`config.mk`:
```
export PLATFORM = asap7
export DESIGN_NAME = fma_operand_queue
export DESIGN_NICKNAME = d
export VERILOG_FILES = /design/src/rtl/fma_operand_queue.sv
export SDC_FILE = /design/constraint.sdc
export NUM_CORES = 1
export LEC_CHECK = 0
export ABC_AREA = 0
export BUFFER_PORTS_ARGS = -buffer_cell BUFx4_ASAP7_75t_R
export CELL_PAD_IN_SITES_DETAIL_PLACEMENT = 2
export CELL_PAD_IN_SITES_GLOBAL_PLACEMENT = 2
export CORE_MARGIN = 2
export CORE_UTILIZATION = 34
export CORNER = BC
export CTS_CLUSTER_DIAMETER = 25
export DETAILED_ROUTE_END_ITERATION = 10
export MAX_ROUTING_LAYER = M5
export PLACE_DENSITY = 0.77
export SYNTH_ARGS = -nofsm -noshare
export SYNTH_HDL_FRONTEND = slang
export SYNTH_SLANG_ARGS = --single-unit
```
`constraint.sdc`:
```
# times in ps, capacitances in fF
create_clock -name clk_in -period 200 [get_ports clk_in]
set_input_delay 30 -clock clk_in [delete_from_list [all_inputs] [get_ports clk_in]]
set_output_delay 30 -clock clk_in [all_outputs]
set_load 0.5 [all_outputs]
```
`src/rtl/fma_operand_queue.sv`:
```
// fma_operand_queue: stages sparse a/b/c operand writes into complete FMA sets and queues them
module fma_operand_queue #(
  parameter int FMA_COUNT = 2,
  parameter int WIDTH = 16,
  parameter int DEPTH = 2
) (
  input  logic                                 clk_in,
  input  logic                                 rst_in,
  input  logic [FMA_COUNT*3*WIDTH-1:0]         abc_in,
  input  logic [FMA_COUNT*3-1:0]               abc_valid_in,
  input  logic                                 flush_in,
  output logic                                 fill_ready_out,
  output logic [FMA_COUNT*3*WIDTH-1:0]         abc_out,
  output logic [FMA_COUNT-1:0]                 c_valid_out,
  output logic                                 abc_valid_out,
  input  logic                                 abc_ready_in,
  output logic [$clog2(DEPTH+1)-1:0]           count_out
);
  localparam int TW = FMA_COUNT * 3 * WIDTH;
  localparam int EW = TW + FMA_COUNT;
  localparam int CW = $clog2(DEPTH + 1);
  localparam int PW = $clog2(DEPTH);
  logic [TW-1:0]        r_stage, w_stage_nxt;
  logic [FMA_COUNT-1:0] r_a_seen, r_b_seen, r_c_seen, w_a_nxt, w_b_nxt, w_c_nxt;
  logic [EW-1:0]        r_mem [DEPTH];
  logic [PW-1:0]        r_rd, r_wr;
  logic [CW-1:0]        r_count;
  logic                 w_complete, w_pop, w_commit, w_fill_ready;
  logic [EW-1:0]        w_head;
  assign w_complete = &(r_a_seen & r_b_seen);
  assign w_pop = (r_count != '0) && abc_ready_in;
  assign w_commit = w_complete && ((r_count < CW'(DEPTH)) || w_pop);
  assign w_fill_ready = !(w_complete && (r_count == CW'(DEPTH)));
  assign w_head = r_mem[r_rd];
  assign fill_ready_out = w_fill_ready;
  assign abc_valid_out = r_count != '0;
  assign abc_out = abc_valid_out ? w_head[EW-1:FMA_COUNT] : '0;
  assign c_valid_out = abc_valid_out ? w_head[FMA_COUNT-1:0] : '0;
  assign count_out = r_count;
  // a commit clears staging first, so strobes from the same cycle start the next set
  always_comb begin
    w_stage_nxt = w_commit ? '0 : r_stage;
    w_a_nxt = w_commit ? '0 : r_a_seen;
    w_b_nxt = w_commit ? '0 : r_b_seen;
    w_c_nxt = w_commit ? '0 : r_c_seen;
    for (int k = 0; k < FMA_COUNT; k++) begin
      for (int j = 0; j < 3; j++)
        if (w_fill_ready && abc_valid_in[3*k+j])
          w_stage_nxt[(3*k+j)*WIDTH +: WIDTH] = abc_in[(3*k+j)*WIDTH +: WIDTH];
      w_a_nxt[k] = w_a_nxt[k] | (w_fill_ready & abc_valid_in[3*k]);
      w_b_nxt[k] = w_b_nxt[k] | (w_fill_ready & abc_valid_in[3*k+1]);
      w_c_nxt[k] = w_c_nxt[k] | (w_fill_ready & abc_valid_in[3*k+2]);
    end
  end
  always_ff @(posedge clk_in) begin
    if (rst_in || flush_in) begin
      r_stage <= '0;
      r_a_seen <= '0;
      r_b_seen <= '0;
      r_c_seen <= '0;
      r_rd <= '0;
      r_wr <= '0;
      r_count <= '0;
    end else begin
      r_stage <= w_stage_nxt;
      r_a_seen <= w_a_nxt;
      r_b_seen <= w_b_nxt;
      r_c_seen <= w_c_nxt;
      r_rd <= r_rd + PW'(w_pop);
      r_wr <= r_wr + PW'(w_commit);
      r_count <= r_count + CW'(w_commit) - CW'(w_pop);
    end
  end
  always_ff @(posedge clk_in)
    if (w_commit && !rst_in && !flush_in) r_mem[r_wr] <= {r_stage, r_c_seen};
endmodule
```
==> impl_metrics.json <==
{
  "status": "finished, violations left",
  "violations": "setup timing",
  "synth_area_leader_cell": "DFFHQNx1",
  "cp.arrival_ps": 227,
  "portBuffers": 207,
  "firstDrtPassIters": 4,
  "synth-seq-cells": 302,
  "route.layer.m2.wl_um": 2590,
  "hold_path.class": "in2reg",
  "synth_comb_area_leader": "simple AND/OR/NAND/NOR gates",
  "pre_cts_ws_ps": -7.18,
  "drive_above_1_share": 0.471,
  "setup_viol": 398,
  "area_growth_pct": 42.7,
  "rsz0062_at_grt": "true",
  "whs_path_depth": 4,
  "cts_sinks": 302,
  "worstPathRequired_ps": 170,
  "cts_tree": "built",
  "yosysWarnings": 1,
  "maxSlewHeadroom": 0.767,
  "placed_cell_area_um2": 223,
  "cp_cell_sequence": "BUFx12f > BUFx4f > NAND2x1 > OA211x2 > BUFx4",
  "clockBufferDepth": 3,
  "cp.depth": 5,
  "ant_nets": 0,
  "htreeDepth": 1,
  "first_global_vias": 15148,
  "rows": 88,
  "tightest_slew_ps": 74.5,
  "wl_per_cell_um": 3.04,
  "grtUsageTotal": 0.116,
  "max_freq_mhz": 3900,
  "clock-root-buffer": "BUFx8",
  "vdd_drop_max_mv": 7.87,
  "r2r_end": "r_mem[0][17]",
  "cp_max_fo": 9,
  "synthTopCellsByArea": "DFFHQNx1 45%, NAND2x1 9.0%, AND3x1 8.7%",
  "hold_violations": 0,
  "netlist_instances": 1554,
  "cp-start-kind": "flip-flop",
  "r2r_slack_ps": -31,
  "r2r_start": "count_out[1]",
  "avgSynthCellArea_um2": 0.126,
  "synth-seq-area-share": 0.449,
  "synth_cell_types": 22,
  "maxCapViolations": 0,
  "synth_compound_area_frac": 0.225,
  "fin_crit_ps": 257,
  "syn-num-nets": 1660,
  "end_kind": "output port",
  "die_w_um": 28.0,
  "die-area_um2": 785,
  "fin_nets": 2140,
  "min_period_over_period": 1.28,
  "io_pins": 208,
  "p_leak_nw": 251,
  "wl_um": 6750,
  "via_per_inst": 7.16,
  "wl_m4_um": 506,
  "synthXorXnorAreaFrac": 0.000818,
  "core_area_um2": 568,
  "grt_max_degree": 97,
  "globalplace.congestion": 0.580,
  "finClkSkew_ps": 8.01,
  "synth_area_um2": 196,
  "synth_adder_area_share": 0,
  "grt-ovfl-total": 0,
  "worst_hold_path.endpoint": "r_stage[27]",
  "via_count": 15906,
  "synthSimpleGateAreaFrac": 0.231,
  "slew_violations": 0,
  "worst-path-buf-inv": 3,
  "dp_hpwl_um": 3560,
  "postLayoutCellArea_um2": 280,
  "critPathMaxStageDelay_ps": 58,
  "cellPowerDensity_nw_per_um2": 16600,
  "path_class": "reg2out",
  "critPathSlowestCell": "DFFHQNx3",
  "die_h_um": 28.0,
  "critPathTopFamily": "flip-flops",
  "fin_ws_ps": -56.5,
  "drt_iter0_markers": 214,
  "reg2reg_depth": 11,
  "m3_length_um": 3440,
  "grt_pass1_wl_um": 8930,
  "clkTransAtPathRegs_ps": 13,
  "power.total_w": 0.00464,
  "clk_latency_ps": 69,
  "yosysTopAreaCellShare": 0.449,
  "start_util": 0.345,
  "hold_start": "abc_in[27]",
  "diodes": 0,
  "cts-buffers-inserted": 18,
  "remaining_drc_errors": 0
}
worst max path at each step:
stage                     slack (ps)    startpoint              to
after global placement            -6   r_b_seen[1]    r_mem[0][60]
after floorplan                   -6   r_b_seen[1]    r_mem[1][37]
final                            -57          r_rd     abc_out[90]
after global routing             -63  count_out[1]     abc_out[92]
after detailed placement          -7   r_b_seen[1]    r_mem[0][60]
after CTS                        -54          r_rd  c_valid_out[0]
cells by family after synthesis:
kind of cell | after synthesis
DFF | 302
and+or+nand+nor | 518
AOI/OAI and AO/OA | 410
buffers and inverters | 323
xor gates and xnor gates | 1
timing repair:
action / CTS / global route
setup buffers: 34 / 38
setup endpoints to repair: 276 / 394
hold endpoints to repair: 98 / 1
gates resized for setup: 366 / 192
hold buffers: 171 / 1
pin swaps: 48 / 94
cloned: 35 / 30
layout make-up:
type,count,area (um^2)
Tap cell,176,5.13
Fill cell,3439,289
Timing Repair Buffer,578,72.4
Clock buffer,26,7.03
Multi-Input combinational cell,936,97.8
Inverter,198,8.81
Sequential cell,302,88.1
Clock inverter,5,0.423
where the power goes:
part | internal, W | switching (W) | leakage, nW | total [W]
sequential | 0.00234 | 0.0000478 | 42.5 | 0.00239
clock | 0.000995 | 0.000855 | 7.25 | 0.00185
combinational | 0.000242 | 0.000166 | 201 | 0.000408
tightest hold or removal path, stage by stage:
cell,delay [ps]
BUFx2,11
BUFx4,17
AND3x1,10
AO21x1,12
layout by cell type (no fill, tap or decap), types with 22 or more instances in the layout:
cell      Yosys  routed
DFFHQNx1    302     300
INVx1       197     196
AND3x1      195     195
NAND2x1     201     180
BUFx2       111     174
BUFx6f        1     165
BUFx4         0     115
OA21x2      106     106
AOI21x1     101     101
OA211x2      99      99
AO21x1       97      97
AND2x4        0      88
BUFx12f       2      64
BUFx3        11      45
NAND2x2       0      22
state kept, by name (all words and copies together), names as in the netlist:
signal	flops
r_mem	196
r_stage	96
count_out	2
r_a_seen	2
r_b_seen	2
r_c_seen	2
r_rd	1
r_wr	1
cells in the mapped netlist:
cell	number
DFFHQNx1	302
NAND2x1	201
INVx1	197
AND3x1	195
BUFx2	111
OA21x2	106
AND2x2	101
AOI21x1	101
OA211x2	99
AO21x1	97
NOR2x1	12
BUFx3	11
OA31x2	6
OR2x2	3
OR3x1	3
BUFx12f	2
OR4x1	2
AND5x1	1
AO221x1	1
BUFx6f	1
INVx2	1
XNOR2x2	1
layer usage:
layer,vias to the layer above,track usage,part of all wire
M7,-,-,0
M6,0,-,0
M5,0,0.0203,0.031
M4,158,0.0249,0.075
M3,712,0.195,0.51
M2,8988,0.190,0.38
M1,6048,-,-
metrics by stage:
stage	hold slack [ps]	instances	TNS (ps)	utilization
after floorplan	35.5	1554	-524	-
after global placement	36.2	1893	-201	0.392
after detailed placement	36.6	1893	-586	0.392
after CTS	0.0169	2164	-7515	0.465
after global routing	-1.07	2221	-13827	0.492
final	3.03	2221	-11180	0.492
No activity file was read; power rests on OpenSTA's default activity.
